$ cat config.mk
export PLATFORM = asap7
export DESIGN_NAME = interrupt_controller
export DESIGN_NICKNAME = d
export VERILOG_FILES = /design/src/rtl/interrupt_controller_pkg.sv /design/src/rtl/interrupt_controller_prio_enc.sv /design/src/rtl/interrupt_controller.sv
export SDC_FILE = /design/constraint.sdc
export NUM_CORES = 1
export LEC_CHECK = 0
export ABC_CLOCK_PERIOD_IN_PS = 220
export BUFFER_PORTS_ARGS = -buffer_cell BUFx2_ASAP7_75t_R
export CORE_UTILIZATION = 44
export CORNER = TC
export CTS_BUF_LIST = BUFx4_ASAP7_75t_R
export CTS_CLUSTER_SIZE = 40
export DETAILED_ROUTE_END_ITERATION = 6
export GPL_ROUTABILITY_DRIVEN = 0
export HOLD_SLACK_MARGIN = 10.0
export PLACE_DENSITY = 0.76
export SLEW_MARGIN = 20
export SYNTH_ARGS = -nofsm -noshare
export SYNTH_HDL_FRONTEND = slang
export SYNTH_SLANG_ARGS = --single-unit
$ cat constraint.sdc
# times in ps, capacitances in fF
create_clock -name clk -period 220 [get_ports clk]
set_clock_uncertainty 15 [all_clocks]
set_input_delay 33 -clock clk [delete_from_list [all_inputs] [get_ports clk]]
set_output_delay 33 -clock clk [all_outputs]
set_load 2 [all_outputs]
$ cat src/rtl/interrupt_controller_pkg.sv
// ----------------------------------------------------------------------------
// interrupt_controller_pkg
// Types and constants shared by the interrupt controller and its priority
// encoder: source numbering, vector layout and the dispatch FSM state type.
// ----------------------------------------------------------------------------
package interrupt_controller_pkg;

    localparam int NUM_SRC = 5;

    // Lower number = higher priority; the number also selects the vector slot.
    typedef enum logic [2:0] {
        VBLANK = 3'd0,
        LCDC   = 3'd1,
        TIMER  = 3'd2,
        SERIAL = 3'd3,
        JOYPAD = 3'd4
    } int_src_t;

    localparam logic [15:0] INT_VEC_BASE   = 16'h0040;
    localparam logic [15:0] INT_VEC_STRIDE = 16'd8;

    typedef enum logic [1:0] {
        ST_IDLE  = 2'd0,
        ST_REQ   = 2'd1,
        ST_CLEAR = 2'd2
    } intc_state_t;

    // ISR entry address of a source: 0x40, 0x48, 0x50, 0x58, 0x60.
    function automatic logic [15:0] vector_of(input int_src_t src);
        return INT_VEC_BASE + INT_VEC_STRIDE * {13'd0, src};
    endfunction

endpackage

$ cat src/rtl/interrupt_controller_prio_enc.sv
// ----------------------------------------------------------------------------
// int_prio_enc
// Fixed-priority encoder over the five interrupt sources; bit 0 (vblank)
// has the highest priority.
//   req   : pending source bits
//   valid : at least one bit of req is set
//   index : number of the lowest set bit (VBLANK when req is zero)
// ----------------------------------------------------------------------------
module int_prio_enc
    import interrupt_controller_pkg::*;
(
    input  logic [4:0] req,
    output logic       valid,
    output int_src_t   index
);

    always_comb begin
        valid = |req;
        index = VBLANK;
        // Walk from the lowest priority upward so the lowest set bit wins.
        for (int i = NUM_SRC - 1; i >= 0; i--) begin
            if (req[i]) begin
                index = int_src_t'(i[2:0]);
            end
        end
    end

endmodule

$ cat src/rtl/interrupt_controller.sv
// ----------------------------------------------------------------------------
// interrupt_controller
// Game-Boy style interrupt controller: IF/IE registers, IME with the EI
// one-instruction delay, priority selection and a three-state dispatch
// handshake with the CPU.
//   clk            : system clock
//   rst            : asynchronous active-low reset, released synchronously
//   src_req        : one-cycle request pulses {joypad,serial,timer,lcdc,vblank}
//   if_wr/if_wdata : CPU write of IF
//   ie_wr/ie_wdata : CPU write of IE
//   if_q, ie_q     : register read-back ({3'b111, IF} and IE)
//   ime_set/ime_clr/reti : EI, DI and RETI executed
//   instr_boundary : pulse at the end of each CPU instruction
//   int_req/int_vector/int_ack : dispatch request, ISR address, CPU accept
//   int_clear      : one-cycle pulse after the serviced IF bit is cleared
//   wake           : HALT exit condition (any enabled request pending)
//   ime_q          : current IME
// ----------------------------------------------------------------------------
module interrupt_controller
    import interrupt_controller_pkg::*;
(
    input  logic        clk,
    input  logic        rst,
    input  logic [4:0]  src_req,
    input  logic        if_wr,
    input  logic [4:0]  if_wdata,
    input  logic        ie_wr,
    input  logic [7:0]  ie_wdata,
    output logic [7:0]  if_q,
    output logic [7:0]  ie_q,
    input  logic        ime_set,
    input  logic        ime_clr,
    input  logic        reti,
    input  logic        instr_boundary,
    output logic        int_req,
    output logic [15:0] int_vector,
    input  logic        int_ack,
    output logic        int_clear,
    output logic        wake,
    output logic        ime_q
);

    logic [1:0]  rst_sync;
    logic        rst_int;

    logic [4:0]  if_r, if_nx;
    logic [7:0]  ie_r;
    logic        ime_r, ime_nx;
    logic        ei_pend_r, ei_pend_nx;
    intc_state_t state_r, state_nx;
    int_src_t    idx_r, idx_nx;

    logic [4:0]  pending;
    logic        prio_valid;
    int_src_t    prio_idx;
    logic        ack_fire;

    // Reset asserts immediately but is released two clock edges later, so
    // every flop leaves reset on the same clean edge.
    always_ff @(posedge clk or negedge rst) begin
        if (!rst) begin
            rst_sync <= 2'b00;
        end else begin
            rst_sync <= {rst_sync[0], 1'b1};
        end
    end

    assign rst_int = rst_sync[1];

    assign pending  = if_r & ie_r[4:0];
    assign ack_fire = (state_r == ST_REQ) && int_ack;

    int_prio_enc u_prio (
        .req   (pending),
        .valid (prio_valid),
        .index (prio_idx)
    );

    // IF: CPU write, then service clear, then new requests on top so a
    // pulse arriving on the same edge is never lost.
    always_comb begin
        if_nx = if_wr ? if_wdata : if_r;
        if (ack_fire) begin
            if_nx[idx_r] = 1'b0;
        end
        if_nx = if_nx | src_req;
    end

    // IME / EI delay: later statements take precedence.
    always_comb begin
        ime_nx     = ime_r;
        ei_pend_nx = ei_pend_r;
        // ei_pend is only visible the cycle after EI, so the boundary that
        // ends the EI instruction itself does not enable interrupts.
        if (ei_pend_r && instr_boundary) begin
            ime_nx     = 1'b1;
            ei_pend_nx = 1'b0;
        end
        if (ime_set) begin
            ei_pend_nx = 1'b1;
        end
        if (reti) begin
            ime_nx = 1'b1;
        end
        if (ime_clr || ack_fire) begin
            ime_nx     = 1'b0;
            ei_pend_nx = 1'b0;
        end
    end

    always_comb begin
        state_nx = state_r;
        idx_nx   = idx_r;
        case (state_r)
            ST_IDLE: begin
                if (ime_r && prio_valid && instr_boundary) begin
                    state_nx = ST_REQ;
                    idx_nx   = prio_idx;
                end
            end
            ST_REQ: begin
                if (int_ack) begin
                    state_nx = ST_CLEAR;
                end else if (ime_clr) begin
                    state_nx = ST_IDLE;
                end
            end
            ST_CLEAR: begin
                state_nx = ST_IDLE;
            end
            default: begin
                state_nx = ST_IDLE;
            end
        endcase
    end

    always_ff @(posedge clk or negedge rst_int) begin
        if (!rst_int) begin
            if_r      <= 5'd0;
            ie_r      <= 8'd0;
            ime_r     <= 1'b0;
            ei_pend_r <= 1'b0;
            state_r   <= ST_IDLE;
            idx_r     <= VBLANK;
        end else begin
            if_r      <= if_nx;
            if (ie_wr) begin
                ie_r  <= ie_wdata;
            end
            ime_r     <= ime_nx;
            ei_pend_r <= ei_pend_nx;
            state_r   <= state_nx;
            idx_r     <= idx_nx;
        end
    end

    assign if_q       = {3'b111, if_r};
    assign ie_q       = ie_r;
    assign int_req    = (state_r == ST_REQ);
    assign int_clear  = (state_r == ST_CLEAR);
    assign int_vector = vector_of(idx_r);
    assign wake       = |pending;
    assign ime_q      = ime_r;

endmodule

### Word-level counts from Yosys, hierarchy flattened

Index checks and enable logic that the tools add are counted.
Widths: inputs -> output; s select.

| storage, ports and cells | value |
|---|---|
| output and inout bits | 36 |
| word-level logic and storage cells | 49 |
| register bits after elaboration | 22 |
| bits of input ports | 27 |

| operators by class | value |
|---|---|
| reduce and logical (&&, ||, !) cells | 12 |
| order comparisons | 2 |
| add/subtract/negate cells | 1 |
| mux-type cells | 19 |
| bitwise logic cells | 4 |
| equal/unequal tests | 4 |

Operators with widths:

| operator | count |
|---|---|
| $mux 3 | 5 |
| $and 5x5->5 | 2 |
| $mux 5 | 2 |
| $add 7x6->8 const A | 1 |
| $mux 1 | 7 |
| $mux 2 | 3 |
| $reduce_bool 3->1 | 2 |
| $logic_and 1x1->1 | 5 |
| $not 5->5 | 1 |
| $or 5x5->5 | 1 |
| $reduce_or 5->1 | 1 |
| $lt 3x4->1 const B | 1 |
| $pmux 2 s2 | 1 |
| $reduce_and 2->1 | 2 |
| $demux 1 s3 | 1 |
| $ge 3x1->1 const B | 1 |
| $ne 3x2->1 const B | 1 |
| $eq 2x1->1 const B | 1 |
| $eq 2x2->1 const B | 1 |
| $logic_not 2->1 | 1 |
| $ne 2x2->1 const B | 1 |
| $logic_or 1x1->1 | 1 |

### Logic depth before layout (Yosys ltp)

Gate-level depths: netlist of the first run.

| depth | value |
|---|---|
| depth after elaboration | 8 |
| mapped depth | 5 |
| mapped depth without buffers | 4 |

### By module

From an unflattened synthesis of the first run, not the netlist that was laid out.

| unflattened totals | value |
|---|---|
| cells, all modules | 141 |
| area, all modules | 18.269 um2 |

By module, submodules not included:

| module | cells an instance | instances | seq. area each (um2) | area an instance (um2) |
|---|---|---|---|---|
| interrupt_controller | 132 | 1 | 8.340 | 17.481 |
| int_prio_enc | 9 | 1 | 0.000 | 0.787 |

### Least setup slack after synthesis of the first run

Ideal clock, no wire load.

| timing | value |
|---|---|
| kind | register to register |
| start point | reg ie_r[2], in the netlist ie_q[2] |
| end point | reg idx_r[1] |
| setup slack | 7.6 ps |
| cell stages (with the launch flop) | 5 |
| required time | 176.7 ps |
| setup time | 28.3 ps |
| arrival | 169.1 ps |
| clock period less this slack | 212.4 ps |
| path buffers | 0 |
| cells stage by stage | DFFASRHQNx1 -> OAI22x1 -> OR3x2 -> AND2x2 -> OAI21x1 |

| on the way | value |
|---|---|
| word-level cells in the longest chain between the ends | 5 |
| elaborated cells on any way between the ends | 8 |
| classes of those cells | mux (3); bitwise (1); reduce/logical (4) |

RTL lines:

| element | RTL line | source |
|---|---|---|
| start: declaration | interrupt_controller.sv:47 | `logic [7:0] ie_r;` |
| start signal: assignment | interrupt_controller.sv:148 | `ie_r <= ie_wdata;` |
| $and 5x5->5 | interrupt_controller.sv:70 | `assign pending = if_r & ie_r[4:0];` |
| $reduce_or 5->1 | n/a |  |
| named net wake | interrupt_controller.sv:39 | `output logic wake,` |
| $logic_and 1x1->1 (2 in a row) | interrupt_controller.sv:116 | `if (ime_r && prio_valid && instr_boundary) begin` |
| $reduce_and 2->1 (no line) | n/a |  |
| end signal: assignment | interrupt_controller.sv:153 | `idx_r <= idx_nx;` |
| end: declaration | interrupt_controller.sv:51 | `int_src_t idx_r, idx_nx;` |

The timed path passes the listed nets, and every way through them passes these cells.
A chain may end at the register's enable or synchronous reset.

### Worst setup path in the final report of the first run

| timing | value |
|---|---|
| start point | reg if_r[0] |
| end point | out wake |

| on the way | value |
|---|---|
| word-level cells in the longest chain between the ends | 2 |

RTL lines:

| element | RTL line | source |
|---|---|---|
| start: declaration | interrupt_controller.sv:46 | `logic [4:0] if_r, if_nx;` |
| start signal: assignment | interrupt_controller.sv:146 | `if_r <= if_nx;` |
| $and 5x5->5 | interrupt_controller.sv:70 |  |
| $reduce_or 5->1 | interrupt_controller.sv:162 | `assign wake = \|pending;` |
| end: declaration | interrupt_controller.sv:39 |  |

Every way passes these cells.

==> results of run 1 <==
[synthesized netlist by cell type (all sizes together)]
cell type	number	area share [%]
INV	30	7.8
DFFASRHQN	22	48
BUF	20	8.4
AO21	19	9.9
NOR2	13	6.6
OR3	8	4.1
OA21	6	3.5
AND2	3	1.5
NAND2	3	1.5
OAI22	3	2.5
AND3	2	1.0
OR4	2	1.2
AND4	1	0.59
AO32	1	0.67
OA211	1	0.67
OAI21	1	0.67
OR2	1	0.51
TIEHI	1	0.25
TIELO	1	0.25
[registers in the layout (all words and copies together), names as in the netlist]
register and count:
ime_q 1, rst_sync 2, state_r 2, ie_q 8
ei_pend_r 1, idx_r 3, if_r 5
[final cells by class]
class / count / area (um^2)
Clock inverter: 1 / 0.0583
Tap cell: 44 / 1.28
Sequential cell: 22 / 8.34
Tie cell: 39 / 1.71
Clock buffer: 3 / 0.306
Timing Repair Buffer: 125 / 10.2
Inverter: 30 / 1.50
Multi-Input combinational cell: 64 / 6.18
Fill cell: 179 / 7.33
[where the power goes]
group,switching [mW],internal (mW),leakage (nW)
Clock,0.0367,0.0260,0.409
Sequential,0.0102,0.111,3.87
Combinational,0.0670,0.0796,18.5
[tightest hold or removal path: stages]
cell and delay, ps:
BUFx2 13, BUFx2 17, INVx1 9, AO32x1 23
[kinds of logic after synthesis]
group	Yosys count	share of synthesized area [%]
flops	22	48.2
other cells	2	0.506
buf+inv	50	16.2
compound gates	31	18.0
simple gates	33	17.0
[worst min path at each step]
stage               depth (start not counted)           to  slack (ps)
floorplan                                   0  rst_sync[0]          -3
global placement                            1  rst_sync[0]          10
detailed placement                          1  rst_sync[0]          10
CTS                                         4   state_r[0]          10
global route                                4   state_r[0]          11
finish                                      4   state_r[0]          11
[metal layers]
layer  GRT usage (%)  up-vias  wire, um
M1                 -      667         -
M2              14.9      862       142
M3              18.8      134       232
M4              3.38       33        50
M5              3.22        0        29
M6                 0        0         0
M7                 0        -         0
[timing repair]
item	4_1_cts	5_1_grt
setup endpoints to repair	13	15
hold buffers	50	0
endpoints found under the hold margin	19	0
pin swaps	4	2
setup buffers	18	6
resized for setup	25	9
==> run_results.csv, run 1 <==
group,metric,value,unit
power,finalPower,331,uW
routing,drt-initial-drc-count,21,
critical_path,end_kind,"primary output",
final_layout,layout_common_cells,"84 x BUFx2, 33 x BUFx3, 27 x TIEHIx1",
cts,cts_max_level,1,
routing,wire_per_inst,1.38,um
final_layout,drive_above_1_share,54.9,%
final_layout,layout_commonest_cell,"BUFx2",
critical_path,crit_fanout,2,
cts,ctsRootBufferMaster,"BUFx4",
placed_design,post-place-ws,5.73,ps
grt,grt_use_total,8.33,%
routing,vias,1696,
run_status,violations,"negative setup slack",
power,peakVddDrop,4.12,mV
hold_path,hp-class,"primary input to register",
grt,grt_max_degree,21,
critical_path,cp_num_cells,3,
critical_path,crit_chain,"OAI22x1, OR3x2, BUFx6f",
timing,hold_violations,0,
critical_path,cp-start-kind,"register",
routing,drc,0,
cts,insertion_delay,53,ps
timing,fin_tns_setup,-83.4,ps
synth,ys_ff_latch,22,
final_layout,area_delta_synth_final,70.9,%
die,dieArea,68.4,um^2
placed_design,place_area,23.0,um^2
placed_design,port_buffers,46,
critical_path,path_class,"register to primary output",
placed_design,post-dp-hpwl,300,um
timing,max_freq,3.97,GHz
critical_path,r2r_slack,4,ps
grt,grt_first_pass_wirelength,722,um
cts,cts_tree,"done",
timing,min_period,252,ps
job,maxCapViolCount,0,
synth,syn_area,17.3,um^2
timing,finalMaxSlewViolations,0,
final_layout,nets,312,
synth,yosysSeqAreaShare,48.2,%
run_status,status,"finished, violations left",
final_layout,finalNonFillerCells,328,
critical_path,critPathSlowestCell,"DFFASRHQNx1",
synth,syn_area_per_cell,0.125,um^2
die,rows,22,
critical_path,critPathCapture,"wake",
synth,ys_warn_count,1,
final_layout,antenna_cells,0,
cts,cts_made_buffers,3,
timing,hold-worst-slack,11.3,ps
cts,clock_sinks,22,
critical_path,ff2ff_path_depth,5,
timing,relSlewSlack,78.6,%
timing,setup_viol,11,
critical_path,crit_required,172,ps
synth,syn_inst,138,
grt,grt_pass1_vias,1758,
critical_path,cpPeakStageDelay,69,ps
final_layout,design_area,29.6,um^2
critical_path,cp_top_family,"flip-flops",
timing,layout_setup_ws,-31.7,ps
cts,clockBufferDepth,2,
critical_path,rr_startpoint,"ie_q[0]",
die,core,36.9,um^2
synth,synth.distinct_cells,22,
timing,rsz0062_at_grt,"yes",
cts,clk_transition_reported_paths,25,ps
die,io_pins,63,
power,power_density,11200,nW/um^2
critical_path,cp.arrival,204,ps
timing,tightest_slew,68.4,ps
routing,routed_wl,454,um
critical_path,r2r-end,"idx_r[0]",
power,leakage,22.8,nW
grt,overflow,0,
critical_path,crit_start,"if_r[0]",
timing,finalCritPeriodShare,114,%
hold_path,hp-start,"int_ack",
routing,ant_nets,0,
final_layout,fin_util,80.1,%
die,fp.dieW,8.27,um
routing,vias_per_cell,5.17,
die,initial_core_util,46.9,%
die,die_y,8.27,um
routing,firstDrtPassIters,3,
critical_path,crit_buf_inv,1,
placed_design,place_inst,255,
Power figures use the tool's default switching activity.
==> inputs of run 2 (changes only) <==
CELL_PAD_IN_SITES_DETAIL_PLACEMENT = 0   (was unset)
CELL_PAD_IN_SITES_GLOBAL_PLACEMENT = 2   (was unset)
CORE_UTILIZATION = 29   (was 44)
PLACE_DENSITY = unset   (was 0.76)
PLACE_DENSITY_LB_ADDON = 0.1   (was unset)
==> run_results.csv, run 2 (same netlist as run 1, synthesis figures left out) <==
group,metric,value,unit
timing,finalCritPeriodShare,114,%
final_layout,nets,316,
routing,vias,1680,
routing,routed_wl,464,um
final_layout,largest_reg_flops,8,
critical_path,crit_fanout,3,
critical_path,r2r_slack,-3,ps
critical_path,cp-start-kind,"register",
routing,wire_per_inst,1.35,um
grt,grt_use_total,6.17,%
timing,setup_viol,14,
job,maxCapViolCount,0,
timing,layout_setup_ws,-30.1,ps
critical_path,crit_start,"if_r[3]",
grt,grt_max_degree,17,
critical_path,rr_startpoint,"state_r[1]",
cts,cts_tree,"done",
routing,firstDrtPassIters,3,
critical_path,crit_required,172,ps
grt,grt_pass1_vias,1753,
final_layout,antenna_cells,0,
routing,drt-initial-drc-count,8,
cts,clockBufferDepth,2,
critical_path,end_kind,"primary output",
timing,relSlewSlack,67.9,%
final_layout,nFillCells,343,
cts,insertion_delay,54,ps
routing,drc,0,
timing,min_period,250,ps
die,initial_core_util,29.8,%
placed_design,place_inst,266,
cts,clk_transition_reported_paths,26,ps
routing,vias_per_cell,4.88,
final_layout,area_delta_synth_final,75.7,%
placed_design,place_area,23.3,um^2
final_layout,finalNonFillerCells,344,
grt,grt_first_pass_wirelength,758,um
power,finalPower,335,uW
hold_path,hp-class,"primary input to asynchronous set/reset pin",
die,dieArea,94.5,um^2
die,die_y,9.72,um
grt,overflow,0,
placed_design,post-dp-hpwl,323,um
cts,cts_made_buffers,3,
cts,clock_sinks,22,
routing,ant_nets,0,
critical_path,cp.arrival,202,ps
final_layout,seq_area,8.34,um^2
run_status,status,"finished, violations left",
placed_design,port_buffers,46,
die,core,58.0,um^2
final_layout,design_area,30.4,um^2
final_layout,drive_above_1_share,55.2,%
timing,tightest_slew,103,ps
critical_path,r2r-end,"if_r[2]",
routing,wl_m3,228,um
die,fp.dieW,9.72,um
final_layout,layout_common_cells,"85 x BUFx2, 33 x BUFx3, 27 x TIEHIx1",
cts,cts_max_level,1,
die,rows,28,
power,power_density,11000,nW/um^2
timing,max_freq,4.00,GHz
final_layout,multi_input_area,6.18,um^2
critical_path,path_class,"register to primary output",
final_layout,layout_commonest_cell,"BUFx2",
critical_path,ff2ff_path_depth,5,
final_layout,fin_util,52.4,%
timing,finalMaxSlewViolations,0,
routing,m4_length,45,um
timing,hold_violations,0,
routing,wl_m2,159,um
power,peakVddDrop,2.64,mV
die,io_pins,63,
power,leakage,23.7,nW
run_status,violations,"negative setup slack",
timing,rsz0062_at_grt,"yes",
cts,ctsRootBufferMaster,"BUFx4",
==> run 2: changes by cell type in the layout (fill, tap and decap cells not counted) <==
| cell | before | now |
|---|---|---|
| BUFx6f | 8 | 11 |
| INVx3 | 2 | 1 |
| BUFx2 | 84 | 85 |
| INVx1 | 19 | 20 |
==> run 2: where the power goes <==
group / switching, mW / internal [mW]
registers: 0.00937 / 0.111
logic: 0.0669 / 0.0825
clock network: 0.0395 / 0.0261
total: 0.116 / 0.220
==> run 2: critical path, cell delays in order (launching register included) <==
cell and delay (ps):
DFFASRHQNx1 68, OAI22x1 18, OR3x2 40, BUFx6f 20
==> run 2: final cells by class <==
type                    count  area share [%]
repair buffers            129            35.2
flip-flops and latches     22            27.4
multi-input cells          64            20.3
tie cells                  39            5.61
well taps                  56            5.37
inverters                  30            4.85
clock buffers               3            1.01
clock inverters             1           0.192
==> run 2: through the flow <==
step | hold slack [ps] | TNS, ps | worst slack, ps
5_1_grt | 11.4 | -158 | -35.8
6_report | 11.1 | -74.5 | -30.1
2_1_floorplan | -3.16 | 0 | 7.55
3_5_place_dp | 10.5 | 0 | 6.44
3_3_place_gp | 10.3 | 0 | 9.43
4_1_cts | 10.3 | -71.4 | -31.4
==> run 2: worst max-delay path by stage <==
stage / to / slack, ps / depth (start not counted)
finish: wake / -30 / 3
global route: wake / -36 / 3
detailed placement: idx_r[1] / 6 / 4
CTS: wake / -31 / 3
floorplan: idx_r[1] / 8 / 4
global placement: idx_r[1] / 9 / 4
==> run 2: routing by layer <==
metal,vias to the layer above,global-route usage (%),part of all wire (%)
M1,675,-,-
M2,873,11.4,34
M3,94,12.6,49
M4,38,3.21,9.7
M5,0,2.90,6.5
M6,0,0,0
M7,-,0,0
==> run 2: timing repair <==
| item | in CTS | in global routing |
|---|---|---|
| resized for setup | 25 | 8 |
| endpoints found under the setup margin | 14 | 18 |
| endpoints found under the hold margin | 19 | 0 |
| cloned | 0 | 0 |
| setup buffers | 21 | 7 |
| pin swaps | 6 | 8 |
| hold buffers | 51 | 0 |
==> inputs of run 3 (changes only) <==
ABC_AREA = 1   (was unset)
CORE_UTILIZATION = 31   (was 29)
SYNTH_HIERARCHICAL = 1   (was unset)
SYNTH_MINIMUM_KEEP_SIZE = 0   (was unset)
==> run_results.csv, run 3 <==
group,metric,value,unit
run_status,status,"finished, violations left",
run_status,violations,"negative setup slack",
job,maxCapViolCount,0,
routing,wl_m3,231,um
synth,synth_top_flop_cell,"DFFASRHQNx1",
timing,rsz0062_at_grt,"yes",
timing,tightest_slew,70.4,ps
critical_path,crit_chain,"NOR2x1, BUFx3, NOR2x2, NAND3x1, BUFx3",
die,initial_core_util,32.6,%
synth,ys_warn_count,33,
critical_path,crit_fanout,2,
die,die_y,10.2,um
final_layout,seq_area,8.34,um^2
final_layout,layout_commonest_cell,"BUFx2",
final_layout,area_delta_synth_final,68.4,%
routing,drc,0,
cts,ctsRootBufferMaster,"BUFx4",
power,power_density,11600,nW/um^2
placed_design,post-dp-hpwl,344,um
timing,finalCritPeriodShare,118,%
routing,firstDrtPassIters,2,
final_layout,largest_reg_flops,8,
die,core,63.4,um^2
final_layout,drive_above_1_share,56.8,%
critical_path,cp_num_cells,5,
routing,ant_nets,0,
critical_path,ff2ff_path_depth,8,
critical_path,end_kind,"primary output",
timing,max_freq,3.86,GHz
routing,vias,1803,
die,rows,29,
synth,ys_ff_latch,22,
die,fp.dieW,10.2,um
synth,yosys.area.top_type,"DFFASRHQNx1",
critical_path,critPathSlowestCell,"DFFASRHQNx1",
placed_design,port_buffers,46,
routing,wire_per_inst,1.23,um
synth,syn_area,20.7,um^2
synth,async_reset_ff_share,100,%
timing,fin_tns_setup,-142,ps
final_layout,antenna_cells,0,
cts,cts_made_buffers,3,
grt,grt_first_pass_wirelength,780,um
grt,overflow,0,
final_layout,nFillCells,349,
hold_path,hp-class,"primary input to register",
cts,clockBufferDepth,2,
routing,drt-initial-drc-count,27,
grt,grt_max_degree,21,
critical_path,path_class,"register to primary output",
critical_path,crit_required,172,ps
final_layout,layout_common_cells,"85 x BUFx2, 50 x BUFx3, 27 x TIEHIx1",
grt,grt_use_total,5.90,%
timing,hold-worst-slack,13.2,ps
timing,hold_violations,0,
die,io_pins,63,
critical_path,crit_top_cell,"BUFx3",
cts,cts_max_level,1,
synth,syn_inst,160,
cts,clock_sinks,22,
synth,synth_top_area_share,40.3,%
timing,finalMaxSlewViolations,0,
routing,wl_m2,167,um
final_layout,nets,353,
synth,synth.distinct_cells,24,
cts,cts_tree,"done",
cts,clk_transition_reported_paths,23,ps
synth,syn_area_per_cell,0.129,um^2
power,peakVddDrop,2.34,mV
synth,synth_common_cells,"28 x NOR2x1, 27 x INVx1, 22 x DFFASRHQNx1, 16 x BUFx2",
grt,grt_pass1_vias,1822,
timing,min_period,259,ps
routing,m4_length,48,um
critical_path,cp.arrival,211,ps
critical_path,cp-start-kind,"register",
cts,insertion_delay,52,ps
die,dieArea,103,um^2
final_layout,multi_input_area,9.07,um^2
timing,layout_setup_ws,-38.9,ps
timing,relSlewSlack,78.0,%
timing,setup_viol,10,
critical_path,cp_top_family,"flip-flops",
critical_path,crit_buf_inv,2,
synth,yosysMostFrequentCell,"NOR2x1",
critical_path,cpPeakStageDelay,70,ps
hold_path,hold_depth,3,
power,leakage,26.2,nW
routing,routed_wl,471,um
synth,yosysSeqAreaShare,40.3,%
synth,synthTopCellsByArea,"DFFASRHQNx1 40%, NOR2x1 12%, NAND3x1 6.2%, INVx1 5.7%, BUFx2 5.6%",
routing,vias_per_cell,4.72,
[run 3: cell types whose count changed in the layout (fill, tap and decap cells not counted), sizes merged, moves of 2 or more]
cell / change
NOR2: +19
BUF: +16
AO21: -9
NAND3: +9
OR3: -8
NAND2: +6
AOI21: +4
OAI21: +4
NOR3: +3
OAI22: -3
AND3: -2
INV: +2
OR4: -2
[run 3: cell families after synthesis]
| group | after synthesis | synth area share, % |
|---|---|---|
| simple gates | 55 | 29.5 |
| buf+inv | 54 | 16.1 |
| compound gates | 27 | 13.7 |
| flops | 22 | 40.3 |
| other cells | 2 | 0.423 |
[run 3: timing repair]
action                                  in CTS  in global routing
pin swaps                                   10                  4
endpoints found under the setup margin      19                 20
setup buffers                               21                 12
hold endpoints to repair                    21                  0
hold buffers                                53                  0
resized for setup                           23                 13
[run 3: final timing paths]
path | from | endpoint | slack, ps
min in group asynchronous | rst | rst_sync[0] | 14
hold / removal | if_wr | if_r[3] | 13
hold reg to reg | rst_sync[0] | rst_sync[1] | 33
setup reg to reg | ie_q[3] | idx_r[1] | -23
max in group asynchronous | rst_sync[1] | if_r[2] | 115
setup / recovery | if_r[0] | wake | -39
[run 3: routing by layer]
metal,GRT usage [%],up-vias,share of wire [%]
M7,0,-,0
M6,0,0,0
M5,2.35,0,5.1
M4,2.42,28,10
M3,12.4,86,49
M2,11.5,936,35
M1,-,753,-
[run 3: where the power goes]
| part | internal, mW | total, mW | switching (mW) |
|---|---|---|---|
| sequential | 0.114 | 0.127 | 0.0123 |
| combinational | 0.114 | 0.220 | 0.106 |
| clock | 0.0250 | 0.0585 | 0.0335 |
| total | 0.254 | 0.405 | 0.151 |
[run 3: area by class of cell]
class                           count  share of cell area [%]
Timing Repair Buffer              145                    34.5
Multi-Input combinational cell     82                    26.0
Sequential cell                    22                    23.9
Inverter                           33                    4.97
Tie cell                           39                    4.89
Tap cell                           58                    4.85
Clock buffer                        3                   0.878
[run 3: through the flow]
step	cells	power (mW)	instance area [um^2]	worst slack [ps]	util (%)
after global routing	382	0.422	34.9	-46.6	55.0
after floorplan	197	0.247	22.4	-21.5	-
after CTS	371	0.379	33.3	-41.5	52.6
final	382	0.405	34.9	-38.9	55.0
after global placement	297	0.276	27.2	-15.7	42.8
after detailed placement	297	0.278	27.2	-24.1	42.8
[run 3: worst min-delay path: cells and delay by family]
family	cells	cell delay, ps
buffers and inverters	1	26
AO/OA/AOI/OAI	2	36
